===== config.mk =====
export PLATFORM = asap7
export DESIGN_NAME = multicycle_control
export DESIGN_NICKNAME = d
export VERILOG_FILES = /design/src/rtl/multicycle_control_pkg.sv /design/src/rtl/multicycle_control_decode.sv /design/src/rtl/multicycle_control.sv
export SDC_FILE = /design/constraint.sdc
export NUM_CORES = 1
export LEC_CHECK = 0
export BUFFER_PORTS_ARGS = -buffer_cell BUFx3_ASAP7_75t_R
export CAP_MARGIN = 20
export CORE_ASPECT_RATIO = 1.25
export CORE_MARGIN = 3
export CORE_UTILIZATION = 45
export CORNER = BC
export DETAILED_ROUTE_END_ITERATION = 8
export GPL_ROUTABILITY_DRIVEN = 0
export HOLD_SLACK_MARGIN = 3.0
export PLACE_DENSITY = 0.74
export REMOVE_ABC_BUFFERS = 1
export SYNTH_ARGS = -nofsm -noshare
export SYNTH_HDL_FRONTEND = slang
export SYNTH_SLANG_ARGS = --single-unit

===== constraint.sdc =====
# times in ps, capacitances in fF
create_clock -name clk_in -period 140 [get_ports clk_in]
set_input_delay 28 -clock clk_in [delete_from_list [all_inputs] [get_ports clk_in]]
set_output_delay 28 -clock clk_in [all_outputs]
set_load 3 [all_outputs]

===== src/rtl/multicycle_control_pkg.sv =====
// Shared encodings for the multicycle MIPS control path: opcodes, ALU operation
// codes, mux selects, the controller state enum and the bundled control word.
package mips_pkg;

    localparam logic [5:0] OP_RTYPE = 6'b000000;
    localparam logic [5:0] OP_LW    = 6'b100011;
    localparam logic [5:0] OP_SW    = 6'b101011;
    localparam logic [5:0] OP_BEQ   = 6'b000100;
    localparam logic [5:0] OP_J     = 6'b000010;
    localparam logic [5:0] OP_ADDI  = 6'b001000;

    localparam logic [1:0] ALUOP_ADD   = 2'b00;
    localparam logic [1:0] ALUOP_SUB   = 2'b01;
    localparam logic [1:0] ALUOP_FUNCT = 2'b10;

    localparam logic [1:0] SRCB_REG    = 2'b00;
    localparam logic [1:0] SRCB_FOUR   = 2'b01;
    localparam logic [1:0] SRCB_IMM    = 2'b10;
    localparam logic [1:0] SRCB_IMMSH2 = 2'b11;

    localparam logic [1:0] PCSRC_ALU    = 2'b00;
    localparam logic [1:0] PCSRC_ALUOUT = 2'b01;
    localparam logic [1:0] PCSRC_JUMP   = 2'b10;

    typedef enum logic [3:0] {
        FETCH    = 4'd0,
        DECODE   = 4'd1,
        MEMADR   = 4'd2,
        MEMREAD  = 4'd3,
        MEMWB    = 4'd4,
        MEMWRITE = 4'd5,
        EXECUTE  = 4'd6,
        ALUWB    = 4'd7,
        BRANCH   = 4'd8,
        ADDIEXEC = 4'd9,
        ADDIWB   = 4'd10,
        JUMP     = 4'd11
    } state_t;

    typedef struct packed {
        logic       pcEn;
        logic       iorD;
        logic       memRead;
        logic       memWrite;
        logic       irWrite;
        logic       regDst;
        logic       memToReg;
        logic       regWrite;
        logic       aluSrcA;
        logic [1:0] aluSrcB;
        logic [1:0] aluOp;
        logic [1:0] pcSource;
    } ctrl_t;

    function automatic logic isLegalOpcode(input logic [5:0] op);
        return (op == OP_RTYPE) || (op == OP_LW) || (op == OP_SW) ||
               (op == OP_BEQ) || (op == OP_J) || (op == OP_ADDI);
    endfunction

endpackage


===== src/rtl/multicycle_control_decode.sv =====
// Combinational decode of the controller state into every datapath enable and
// mux select; only FETCH and BRANCH look at memReady/zero.
module control_output_decode
    import mips_pkg::*;
(
    input  logic   hold,
    input  state_t state,
    input  logic   memReady,
    input  logic   zero,
    output ctrl_t  ctrl
);

    logic pcWrite;
    logic pcWriteCond;

    // Every field starts at 0 so each state lists only what it asserts; hold
    // forces the whole word low so reset kills any in-flight memory request.
    always_comb begin
        ctrl        = '0;
        pcWrite     = 1'b0;
        pcWriteCond = 1'b0;
        case (state)
            FETCH: begin
                ctrl.memRead = 1'b1;
                ctrl.aluSrcB = SRCB_FOUR;
                ctrl.aluOp   = ALUOP_ADD;
                ctrl.irWrite = memReady;
                pcWrite      = memReady;
            end
            DECODE: begin
                ctrl.aluSrcB = SRCB_IMMSH2;
                ctrl.aluOp   = ALUOP_ADD;
            end
            MEMADR: begin
                ctrl.aluSrcA = 1'b1;
                ctrl.aluSrcB = SRCB_IMM;
                ctrl.aluOp   = ALUOP_ADD;
            end
            MEMREAD: begin
                ctrl.memRead = 1'b1;
                ctrl.iorD    = 1'b1;
            end
            MEMWB: begin
                ctrl.regWrite = 1'b1;
                ctrl.memToReg = 1'b1;
            end
            MEMWRITE: begin
                ctrl.memWrite = 1'b1;
                ctrl.iorD     = 1'b1;
            end
            EXECUTE: begin
                ctrl.aluSrcA = 1'b1;
                ctrl.aluSrcB = SRCB_REG;
                ctrl.aluOp   = ALUOP_FUNCT;
            end
            ALUWB: begin
                ctrl.regWrite = 1'b1;
                ctrl.regDst   = 1'b1;
            end
            BRANCH: begin
                ctrl.aluSrcA  = 1'b1;
                ctrl.aluSrcB  = SRCB_REG;
                ctrl.aluOp    = ALUOP_SUB;
                ctrl.pcSource = PCSRC_ALUOUT;
                pcWriteCond   = 1'b1;
            end
            ADDIEXEC: begin
                ctrl.aluSrcA = 1'b1;
                ctrl.aluSrcB = SRCB_IMM;
                ctrl.aluOp   = ALUOP_ADD;
            end
            ADDIWB: begin
                ctrl.regWrite = 1'b1;
            end
            JUMP: begin
                ctrl.pcSource = PCSRC_JUMP;
                pcWrite       = 1'b1;
            end
            default: begin
                ctrl = '0;
            end
        endcase
        ctrl.pcEn = pcWrite | (pcWriteCond & zero);
        if (hold) begin
            ctrl = '0;
        end
    end

endmodule


===== src/rtl/multicycle_control.sv =====
// Main control FSM of the multicycle MIPS datapath: holds the state register and
// next-state logic, and exposes the decoded control word on individual ports.
module multicycle_control
    import mips_pkg::*;
(
    input  logic       clk_in,
    input  logic       reset_in,
    input  logic [5:0] opcode_in,
    input  logic       zero_in,
    input  logic       memReady_in,
    output logic       pcEn_out,
    output logic       iorD_out,
    output logic       memRead_out,
    output logic       memWrite_out,
    output logic       irWrite_out,
    output logic       regDst_out,
    output logic       memToReg_out,
    output logic       regWrite_out,
    output logic       aluSrcA_out,
    output logic [1:0] aluSrcB_out,
    output logic [1:0] aluOp_out,
    output logic [1:0] pcSource_out,
    output logic       illegal_out,
    output logic [3:0] state_out
);

    state_t state;
    state_t nextState;
    logic   illegalSeen;
    ctrl_t  ctrl;

    always_ff @(posedge clk_in or posedge reset_in) begin
        if (reset_in) begin
            state <= FETCH;
        end else begin
            state <= nextState;
        end
    end

    // Memory states wait on memReady; the opcode is read straight from the IR
    // in DECODE and MEMADR because it stays stable for the whole instruction.
    always_comb begin
        nextState   = state;
        illegalSeen = 1'b0;
        case (state)
            FETCH: begin
                if (memReady_in) begin
                    nextState = DECODE;
                end
            end
            DECODE: begin
                case (opcode_in)
                    OP_LW, OP_SW: nextState = MEMADR;
                    OP_RTYPE:     nextState = EXECUTE;
                    OP_BEQ:       nextState = BRANCH;
                    OP_J:         nextState = JUMP;
                    OP_ADDI:      nextState = ADDIEXEC;
                    default: begin
                        nextState   = FETCH;
                        illegalSeen = 1'b1;
                    end
                endcase
            end
            MEMADR: begin
                nextState = (opcode_in == OP_SW) ? MEMWRITE : MEMREAD;
            end
            MEMREAD: begin
                if (memReady_in) begin
                    nextState = MEMWB;
                end
            end
            MEMWB:    nextState = FETCH;
            MEMWRITE: begin
                if (memReady_in) begin
                    nextState = FETCH;
                end
            end
            EXECUTE:  nextState = ALUWB;
            ALUWB:    nextState = FETCH;
            BRANCH:   nextState = FETCH;
            ADDIEXEC: nextState = ADDIWB;
            ADDIWB:   nextState = FETCH;
            JUMP:     nextState = FETCH;
            default:  nextState = FETCH;
        endcase
    end

    control_output_decode outputDecode (
        .hold     (reset_in),
        .state    (state),
        .memReady (memReady_in),
        .zero     (zero_in),
        .ctrl     (ctrl)
    );

    assign pcEn_out     = ctrl.pcEn;
    assign iorD_out     = ctrl.iorD;
    assign memRead_out  = ctrl.memRead;
    assign memWrite_out = ctrl.memWrite;
    assign irWrite_out  = ctrl.irWrite;
    assign regDst_out   = ctrl.regDst;
    assign memToReg_out = ctrl.memToReg;
    assign regWrite_out = ctrl.regWrite;
    assign aluSrcA_out  = ctrl.aluSrcA;
    assign aluSrcB_out  = ctrl.aluSrcB;
    assign aluOp_out    = ctrl.aluOp;
    assign pcSource_out = ctrl.pcSource;
    assign illegal_out  = illegalSeen & ~reset_in;
    assign state_out    = reset_in ? 4'd0 : 4'(state);

endmodule

# Word level (Yosys, flattened, before mapping)
# Cells that the tools add are included.
# totals
ff_bits	4
inputBits	10
out_inout_bits	20
word_cells	56
# op_classes
eq_ne	19
mux	22
bitwise	4
reduce_logical	10
# op_table
operator	n
4-bit case mux with 5 select lines	2
4-bit case mux with 7 select lines	1
4-bit by 3-bit == test with 1-bit output (second input constant)	4
4-bit == test (second input constant)	4
4-bit 2-to-1 mux	4
15-bit 2-to-1 mux	1
6-bit == test (second input constant)	2
1-bit 2-to-1 mux	11
4-bit by 2-bit == test with 1-bit output (second input constant)	2
2-bit OR reduction	4
6-bit by 2-bit == test with 1-bit output (second input constant)	1
6-bit by 3-bit == test with 1-bit output (second input constant)	1
6-bit by 4-bit == test with 1-bit output (second input constant)	1
6-bit zero test	1
2-bit != test (second input constant)	3
6-bit OR reduction	1
4-bit by 1-bit == test with 1-bit output (second input constant)	1
4-bit zero test	1
2-bit case mux with 2 select lines	1
4-bit OR reduction	1
3-bit 2-to-1 mux	1
3-bit AND reduction	1
3-bit OR reduction	1
1-bit bitwise AND	2
other kinds (3)	3

# Logic depth before layout (Yosys ltp)
# Gate-level depths: netlist (run 1).
# depth
depth_word	5
depth_mapped	5
ltp_nobuf	4

# Cells and area by module
# From an unflattened synthesis (run 1), not the netlist that was laid out.
# unflattened
cells_unflattened	97
area_unflattened_um2	10.935
# by_module_without_submodules
mod	instances	cells_each	area_each_um2	seq_area_each_um2
multicycle_control	1	59	7.130	1.516
control_output_decode	1	38	3.805	0.000

# Worst setup path after synthesis (run 1)
# OpenSTA, ideal clock, no wires.
# synth_path
path_kind	register to output
from	reg state[2]
to	out pcSource_out[0]
arrival_ps	136.5
required_time_ps	112.0
slack_ps	-24.5
stages_incl_launch_ff	5
path_buffers	2
path_cell_list	DFFASRHQNx1 -> BUFx6f -> AND3x1 -> AND2x2 -> BUFx2
# synth_via
elab_chain_len	3
word_cells_on_any_way	4
classes_between	eq/ne (2); mux (2)
# synth_lines
element	line_no	rtl
from (decl)	multicycle_control.sv:27	state_t state;
from (signal assigned)	multicycle_control.sv:36	state <= nextState;
4-bit == test	multicycle_control_decode.sv:22	case (state)
2-bit case mux with 2 select lines *	multicycle_control_decode.sv:22	
15-bit 2-to-1 mux *	multicycle_control_decode.sv:84	if (hold) begin
to (decl)	multicycle_control.sv:22	output logic [1:0] pcSource_out,
# Mark *: on every way between the ends. The rest lies on a longest branch, timed or not.

# Worst setup path in the final report (run 1)
# layout_path
from	reg state[2]
to	out pcEn_out
# layout_via
elab_chain_len	5
word_cells_on_any_way	8
classes_between	eq/ne (2); mux (3); bitwise (2); reduce/logical (1)
# layout_lines
element	line_no	rtl
4-bit == test	multicycle_control_decode.sv:22	
1-bit 2-to-1 mux	multicycle_control_decode.sv:22	
1-bit bitwise AND	multicycle_control_decode.sv:83	ctrl.pcEn = pcWrite | (pcWriteCond & zero);
1-bit bitwise OR *	multicycle_control_decode.sv:83	
15-bit 2-to-1 mux *	multicycle_control_decode.sv:84	
to (decl)	multicycle_control.sv:11	output logic pcEn_out,
# Marks and branches as above.

==> flow_summary_export.csv, run 1 <==
group,metric,value,unit
outcome,status,"finished with violations",
outcome,violations,"setup timing",
worst_setup_path,cp.depth,4,
floorplan,start_util,49.6,%
synthesis,ys.flop_type,"DFFASRHQNx1",
clocking,cts_sinks,4,
routing,wirelength,455,um
worst_setup_path,crit_family,"flip-flops",
timing,setup_violations,24,
timing,final_hold_viol_count,0,
place,io_buffers,29,
floorplan,pin_count,30,
worst_setup_path,critPathMaxFanout,5,
worst_setup_path,path_cells,"AND3x2 -> AND3x4 -> AO21x2 -> BUFx3",
routing,drc_errors,0,
final_layout,fin_area,19.0,um^2
final_layout,top_register,"state",
synthesis,async_flop_share,100,%
clocking,htree_levels,1,
clocking,clkTransAtPathRegs,7,ps
pwr,power,1.06,mW
synthesis,postSynthAreaPerCell,0.114,um^2
routing,wl_per_cell,2.32,um
floorplan,die_width,10.2,um
synthesis,ys_warn_count,1,
final_layout,postLayoutCoreUtil,94.2,%
timing,fmax,5.19,GHz
timing,rsz0062_at_grt,"yes",
worst_setup_path,rr_startpoint,"state[0]",
timing,period_needed,193,ps
flow_run,max-cap-violations,0,
timing,hold-worst-slack,16.8,ps
final_layout,area_delta_synth_final,90.0,%
clocking,cts_buffers,3,
routing,num_vias,1221,
clocking,cts_tree,"done",
final_layout,largest_register_ffs,4,
synthesis,synthTopCellsByCount,"8 x AND3x1, 7 x AND2x2, 7 x OR3x1",
timing,tightest_slew,43.9,ps
pwr,p_per_area,55900,nW/um^2
synthesis,seq_area_frac_synth,15.1,%
global_route,grt_pass1_wl,526,um
synthesis,synthDistinctLibCells,32,
worst_setup_path,cp_slowest_cell,"DFFASRHQNx1",
worst_setup_path,worstRegToRegCells,8,
routing,drt_iter0_drc,12,
worst_setup_path,crit_arrival,165,ps
timing,relSlewSlack,86.3,%
pwr,leakage,15.3,nW
worst_setup_path,end_kind,"output port",
worst_setup_path,worst-path-buf-inv,1,
place,place_area,15.7,um^2
worst_setup_path,slowest_delay,56,ps
place,hpwl,272,um
floorplan,core,20.2,um^2
final_layout,largestRegisters,"state x4",
synthesis,yosysMostFrequentCell,"AND3x1",
timing,clock_skew,0.888,ps
synthesis,yosys.area.top_type,"DFFASRHQNx1",
synthesis,synth_area_leaders,"DFFASRHQNx1 15%, AND3x1 7.0%, AND2x2 6.1%, OA21x2 6.1%, OR3x1 6.1%",
place,dp_slack,-24.0,ps
routing,drtAntennaViolNets,0,
final_layout,layout.cells.non_filler,196,
final_layout,num_antenna_cells,0,
timing,tns,-925,ps
synthesis,synth_area,10.0,um^2
clocking,cts_hold_buf,0,
floorplan,die_area,115,um^2
global_route,grt_max_degree,10,
global_route,grt-ovfl-total,0,
global_route,grt_pass1_vias,1081,
timing,finalCritPeriodShare,138,%
routing,vias_per_cell,6.23,
worst_setup_path,startpoint_type,"flop",
floorplan,rows,18,
worst_setup_path,crit_required,112,ps
floorplan,die_y,11.3,um
place,dp.cells,179,
clocking,root_buffer,"BUFx2",
global_route,grt_usage,3.64,%
worst_setup_path,path_class,"reg2out",
final_layout,layout-drive-gt1-share,68.8,%
timing,fin_ws,-52.6,ps
pwr,peakVddDrop,0.0181,V
synthesis,post-synth-top-area-fraction,15.1,%
synthesis,synth-seq-cells,4,
clocking,cts.path.max_buffers,2,
clocking,clkLatencyLatePin,26,ps
synthesis,syn_inst,88,
worst_hold_path,hp-class,"in2async",
timing,final_max_slew_viol_count,0,
worst_setup_path,critPathLaunch,"state[2]",
routing,first_pass_iters,3,
final_layout,nets,172,
per-layer routing:
metal	wire length, um	global-route usage, %	share of wire (%)
M2	125	5.87	27
M3	251	7.55	55
M4	55	2.12	12
M5	22	2.27	4.8
M6	0	0	0
M7	0	0	0
final cells by class:
class	count	area (um^2)
Tap cell	36	1.05
Inverter	7	0.452
Clock buffer	3	0.219
Tie cell	4	0.175
Sequential cell	4	1.52
Fill cell	53	1.18
Timing Repair Buffer	73	7.81
Multi-Input combinational cell	69	7.80
cells in the final DEF, fill, tap and decap left out, types with 2 or more instances in the layout:
| cell type | n |
|---|---|
| DFFASRHQNx1 | 4 |
| NOR2x1 | 2 |
| AND4x1 | 2 |
| OA211x2 | 2 |
| INVx1 | 4 |
| AND3x4 | 2 |
| AND3x1 | 7 |
| BUFx6f | 21 |
| XNOR2x2 | 3 |
| BUFx3 | 50 |
| OA21x2 | 6 |
| NAND2x2 | 2 |
| OAI21x1 | 2 |
| OR4x1 | 3 |
| AOI211x1 | 2 |
| NOR2x2 | 4 |
| AND2x4 | 2 |
| NAND2x1 | 2 |
| TIEHIx1 | 4 |
| AND2x2 | 5 |
| AO21x1 | 6 |
| OR3x1 | 7 |
| AND5x1 | 2 |
| BUFx2 | 3 |
worst register-to-register path, stage delays in order, from the launching register on:
cell and delay [ps]:
DFFASRHQNx1 41, BUFx6f 19, BUFx6f 15, BUFx6f 12
BUFx12f 14, OR3x1 20, OAI21x1 9, OA21x2 16
OA211x2 19
path summary, 6_finish.rpt:
path / slack [ps] / to
worst max-delay path: -53 / pcEn_out
worst min-delay path: 17 / state[2]
worst max register to register: -38 / state[2]
worst min register to register: 84 / state[2]
max in group asynchronous: 107 / state[3]
min in group clk_in: 45 / state[0]
cells by family after synthesis:
family,synth area share [%]
AND/OR/NAND/NOR,43.1
AO/OA/AOI/OAI,23.0
buffers and inverters,11.9
XOR/XNOR,6.40
flip-flops,15.1
other,0.437
report_power, final:
| part | switching, mW | leakage, nW | internal, mW | total, mW |
|---|---|---|---|---|
| clock | 0.0190 | 0.130 | 0.0282 | 0.0472 |
| sequential | 0.0236 | 0.426 | 0.0619 | 0.0856 |
| combinational | 0.399 | 14.8 | 0.532 | 0.931 |
| total | 0.441 | 15.3 | 0.623 | 1.06 |
timing repair:
action                     CTS  global route
setup buffers                9             8
pin swaps                    6            15
resized for setup           21            20
setup endpoints to repair   23            24
No activity file was read; power rests on OpenSTA's default activity.
==> inputs of run 2 (changes only) <==
- GPL_TIMING_DRIVEN: not set -> 0
==> run 2 against run 1 <==
The flow still finishes with violations (setup timing); sequential share of layout area rose by 0.28 points; utilization fell by 3.2 points; design area fell by 3.4%; setup slack got worse by 5.2 ps; routed wire length fell by 4.0%; clock power rose by 3%; sequential power fell by 7.2%; largest cell class is now multi-input combinational cells; highest routed layer unchanged.
==> flow_summary_export.csv, run 2 (synthesis gave the netlist of run 1 again) <==
group,metric,value,unit
timing,rsz0062_at_grt,"yes",
place,io_buffers,29,
place,dp.cells,149,
routing,m4_length,59,um
final_layout,layout.cells.non_filler,186,
floorplan,rows,18,
final_layout,largest_register_ffs,4,
clocking,htree_levels,1,
final_layout,layout-drive-gt1-share,64.7,%
timing,relSlewSlack,86.4,%
clocking,cts_sinks,4,
timing,final_max_slew_viol_count,0,
pwr,p_per_area,57700,nW/um^2
global_route,grt_pass1_vias,1049,
final_layout,num_antenna_cells,0,
clocking,cts.path.max_buffers,2,
flow_run,max-cap-violations,0,
clocking,clkLatencyLatePin,26,ps
clocking,root_buffer,"BUFx2",
timing,fmax,5.05,GHz
final_layout,area_delta_synth_final,83.6,%
worst_setup_path,path_class,"reg2out",
floorplan,start_util,49.6,%
routing,m3_length,237,um
floorplan,die_y,11.3,um
worst_setup_path,crit_required,112,ps
timing,fin_ws,-57.9,ps
final_layout,final_common_cell,"BUFx3",
outcome,status,"finished with violations",
place,dp_slack,-63.6,ps
global_route,grt_usage,3.72,%
routing,drt_iter0_drc,35,
clocking,cts_buffers,3,
timing,period_needed,198,ps
routing,first_pass_iters,4,
timing,hold-worst-slack,8.11,ps
worst_setup_path,crit_arrival,170,ps
timing,setup_violations,24,
timing,clock_skew,1.33,ps
place,place_area,12.9,um^2
timing,final_hold_viol_count,0,
worst_setup_path,critPathMaxFanout,5,
floorplan,die_area,115,um^2
global_route,grt-ovfl-total,0,
floorplan,die_width,10.2,um
final_layout,fillers,71,
final_layout,nets,162,
timing,finalCritPeriodShare,141,%
routing,m2_length,124,um
global_route,grt_max_degree,10,
timing,tightest_slew,43.5,ps
worst_setup_path,end_kind,"output port",
routing,wirelength,437,um
worst_hold_path,hp-class,"in2async",
floorplan,core,20.2,um^2
routing,wl_per_cell,2.35,um
pwr,leakage,15.8,nW
final_layout,fin_area,18.4,um^2
final_layout,mostFrequentLayoutCells,"35 x BUFx3, 26 x BUFx6f, 7 x OR3x1, 7 x AND3x1",
place,hpwl,231,um
worst_setup_path,startpoint_type,"flop",
floorplan,pin_count,30,
routing,vias_per_cell,6.59,
clocking,cts_tree,"done",
routing,drc_errors,0,
final_layout,top_register,"state",
clocking,cts_hold_buf,0,
outcome,violations,"setup timing",
final_layout,largestRegisters,"state x4",
clocking,clkTransAtPathRegs,8,ps
pwr,peakVddDrop,0.0210,V
routing,num_vias,1225,
routing,drtAntennaViolNets,0,
global_route,grt_pass1_wl,546,um
timing,tns,-994,ps
[run 2: cell type report]
type	count	area (um^2)	share of cell area, %
clock buffer	3	0.219	1.19
inverter	7	0.467	2.54
timing repair buffer	63	7.23	39.3
tie	4	0.175	0.952
sequential	4	1.52	8.25
tap	36	1.05	5.71
multi-input combinational	69	7.73	42.0
[run 2: power breakdown]
part | internal, mW | switching [mW] | total (mW)
Sequential | 0.0619 | 0.0176 | 0.0794
Combinational | 0.539 | 0.393 | 0.932
Clock | 0.0283 | 0.0202 | 0.0484
[run 2: worst paths after layout]
| path | from | end | slack (ps) | depth (start not counted) |
|---|---|---|---|---|
| hold reg to reg | state[3] | state[3] | 78 | 3 |
| max in group asynchronous | reset_in | state[3] | 116 | 2 |
| setup / recovery | state[3] | pcEn_out | -58 | 5 |
| min in group clk_in | opcode_in[5] | state[0] | 38 | 4 |
| hold / removal | reset_in | state[2] | 8 | 2 |
| setup reg to reg | state[1] | state[0] | -48 | 7 |
[run 2: what timing repair did]
action                                 CTS  global route
setup endpoints to repair               23            24
gates resized for setup                 26            21
endpoints found under the hold margin    0             0
setup buffers                           25            10
pin swaps                               10             9
[run 2: per-stage QoR]
step / utilization, % / power [mW]
3_5_place_dp: 64.1 / 0.602
5_1_grt: 91.0 / 1.08
4_1_cts: 82.6 / 0.902
2_1_floorplan: - / 0.472
6_report: 91.0 / 1.06
3_3_place_gp: 64.1 / 0.600
[run 2: worst max-delay path, stage by stage, from the launching register on]
cell and delay, ps:
DFFASRHQNx1 48, BUFx3 23, AND3x4 20, AND3x4 18, AO21x2 19, BUFx6f 13
[run 2: metal layers]
metal	global-route usage [%]	part of all wire, %	up-vias
M1	-	-	430
M2	5.99	28	654
M3	8.59	54	113
M4	2.26	14	28
M5	1.03	3.7	0
M6	0	0	0
M7	0	0	-
==> inputs of run 3 (changes only) <==
- ABC_CLOCK_PERIOD_IN_PS: not set -> 220
- CORE_UTILIZATION: 45 -> 49
- GPL_ROUTABILITY_DRIVEN: 0 -> not set
- PLACE_DENSITY: 0.74 -> 0.77
- clock period: 140 -> 220 ps (I/O delays scaled with it)
==> run 3 against run 2 <==
The run now ends clean; setup slack gained 70 ps; register-to-register slack gained 83 ps; total power shrank 56%; worst hold slack gained 14 ps; clock power shrank 39%; non-clock buffer count shrank 21; cell count shrank 12%; sequential cell count is the same; sequential power shrank 38%; critical endpoint is now iorD_out; highest routed layer unchanged.
==> flow_summary_export.csv, run 3 (synthesis gave the netlist of run 1 again) <==
group,metric,value,unit
timing,relSlewSlack,86.9,%
floorplan,start_util,54.6,%
global_route,grt_pass1_vias,937,
worst_hold_path,hp-class,"in2async",
routing,first_pass_iters,4,
place,gp_congestion,0.534,
timing,tns,0,ps
clocking,clkTransAtPathRegs,8,ps
timing,tightest_slew,41.8,ps
floorplan,die_y,11.1,um
routing,m4_length,43,um
final_layout,area_delta_synth_final,42.8,%
worst_setup_path,crit_arrival,164,ps
pwr,power,0.466,mW
clocking,cts_sinks,4,
floorplan,pin_count,30,
worst_setup_path,reg2reg_slack,35,ps
final_layout,largest_register_ffs,4,
routing,m3_length,140,um
clocking,htree_levels,1,
clocking,clkLatencyLatePin,26,ps
floorplan,core,18.3,um^2
pwr,peakVddDrop,0.00844,V
global_route,grt_usage,3.29,%
pwr,leakage,9.89,nW
routing,m2_length,86,um
floorplan,die_width,10.0,um
final_layout,layout-drive-gt1-share,54.3,%
routing,drtAntennaViolNets,0,
worst_setup_path,end_kind,"output port",
place,place_area,12.9,um^2
final_layout,postLayoutCoreUtil,78.0,%
pwr,p_seq_share,10.5,%
timing,final_hold_viol_count,0,
floorplan,die_area,111,um^2
worst_setup_path,startpoint_type,"flop",
worst_setup_path,rr_startpoint,"state[1]",
final_layout,top_register,"state",
routing,drc_errors,0,
routing,wirelength,300,um
pwr,sw_frac_of_total,45.2,%
clocking,cts_tree,"done",
final_layout,nets,141,
clocking,root_buffer,"BUFx2",
flow_run,max-cap-violations,0,
routing,top_layer_used,"M5",
timing,clock_skew,1.38,ps
worst_setup_path,critPathMaxFanout,6,
clocking,cts.path.max_buffers,2,
clocking,cts_buffers,3,
timing,fmax,4.81,GHz
pwr,p_switching,0.211,mW
routing,drt_iter0_drc,23,
timing,rsz0062_at_grt,"no",
place,hpwl,238,um
worst_setup_path,path_class,"reg2out",
worst_setup_path,crit_required,176,ps
final_layout,mostFrequentLayoutCells,"41 x BUFx3, 8 x AND3x1, 7 x OR3x1, 7 x AND2x2",
place,io_buffers,29,
final_layout,fin_area,14.3,um^2
final_layout,largestRegisters,"state x4",
clocking,cts-resized-gates,0,
timing,period_needed,208,ps
global_route,grt_max_degree,10,
routing,vias_per_cell,5.87,
routing,num_vias,956,
global_route,grt-ovfl-total,0,
worst_setup_path,critPathLaunch,"state[1]",
timing,finalCritPeriodShare,94.5,%
global_route,grt_pass1_wl,463,um
timing,final_max_slew_viol_count,0,
final_layout,final_common_cell,"BUFx3",
pwr,pwr-share-clk,6.4,%
outcome,status,"complete, no violations",
timing,hold-worst-slack,22.5,ps
floorplan,rows,17,
pwr,p_int,0.256,mW
pwr,p_per_area,32600,nW/um^2
timing,setup_violations,0,
final_layout,num_antenna_cells,0,
routing,wl_per_cell,1.84,um
pwr,combPwrFrac,83.1,%
==> run 3: cell types whose count changed in the layout (fill, tap and decap cells not counted), sizes merged <==
cell,delta
BUF,-21
==> run 3: worst max-delay path: stages (launching register included) <==
cell	delay, ps
DFFASRHQNx1	54
BUFx3	25
XOR2x2	25
AND3x1	18
BUFx3	15
==> run 3: area by class of cell <==
type / instances / area [um^2]
tie cells: 4 / 0.175
well taps: 34 / 0.991
fillers: 109 / 4.04
clock buffers: 3 / 0.219
inverters: 7 / 0.408
multi-input cells: 69 / 7.26
flip-flops and latches: 4 / 1.52
repair buffers: 42 / 3.73
==> run 3: worst paths after layout <==
path | depth (start not counted) | endpoint
max | 4 | iorD_out
max in group asynchronous | 2 | state[3]
min | 2 | state[2]
min reg2reg | 3 | state[3]
max reg2reg | 6 | state[0]
min in group clk_in | 4 | state[0]
==> run 3: power groups by stage <==
| stage | Clock, mW | Combinational, mW | Sequential (mW) |
|---|---|---|---|
| after floorplan | 0 | 0.212 | 0.0885 |
| after global placement | 0 | 0.286 | 0.0964 |
| after detailed placement | 0 | 0.287 | 0.0961 |
| after CTS | 0.0294 | 0.389 | 0.0491 |
| after global routing | 0.0309 | 0.404 | 0.0499 |
| final | 0.0296 | 0.388 | 0.0491 |
==> run 3: timing repair <==
item	4_1_cts	5_1_grt
hold buffers	0	0
endpoints found under the setup margin	15	0
setup buffers	13	0
==> run 3: through the flow <==
stage | setup WS [ps] | instances
2_1_floorplan | 18.8 | 84
3_3_place_gp | 0.916 | 147
3_5_place_dp | 0.307 | 147
4_1_cts | 12.1 | 163
5_1_grt | 7.14 | 163
6_report | 12.2 | 163
==> run 3: routing by layer <==
layer / vias up / GRT usage (%)
M5: 0 / 2.21
M1: 388 / -
M6: 0 / 0
M2: 495 / 5.35
M4: 17 / 2.34
M7: - / 0
M3: 56 / 6.36
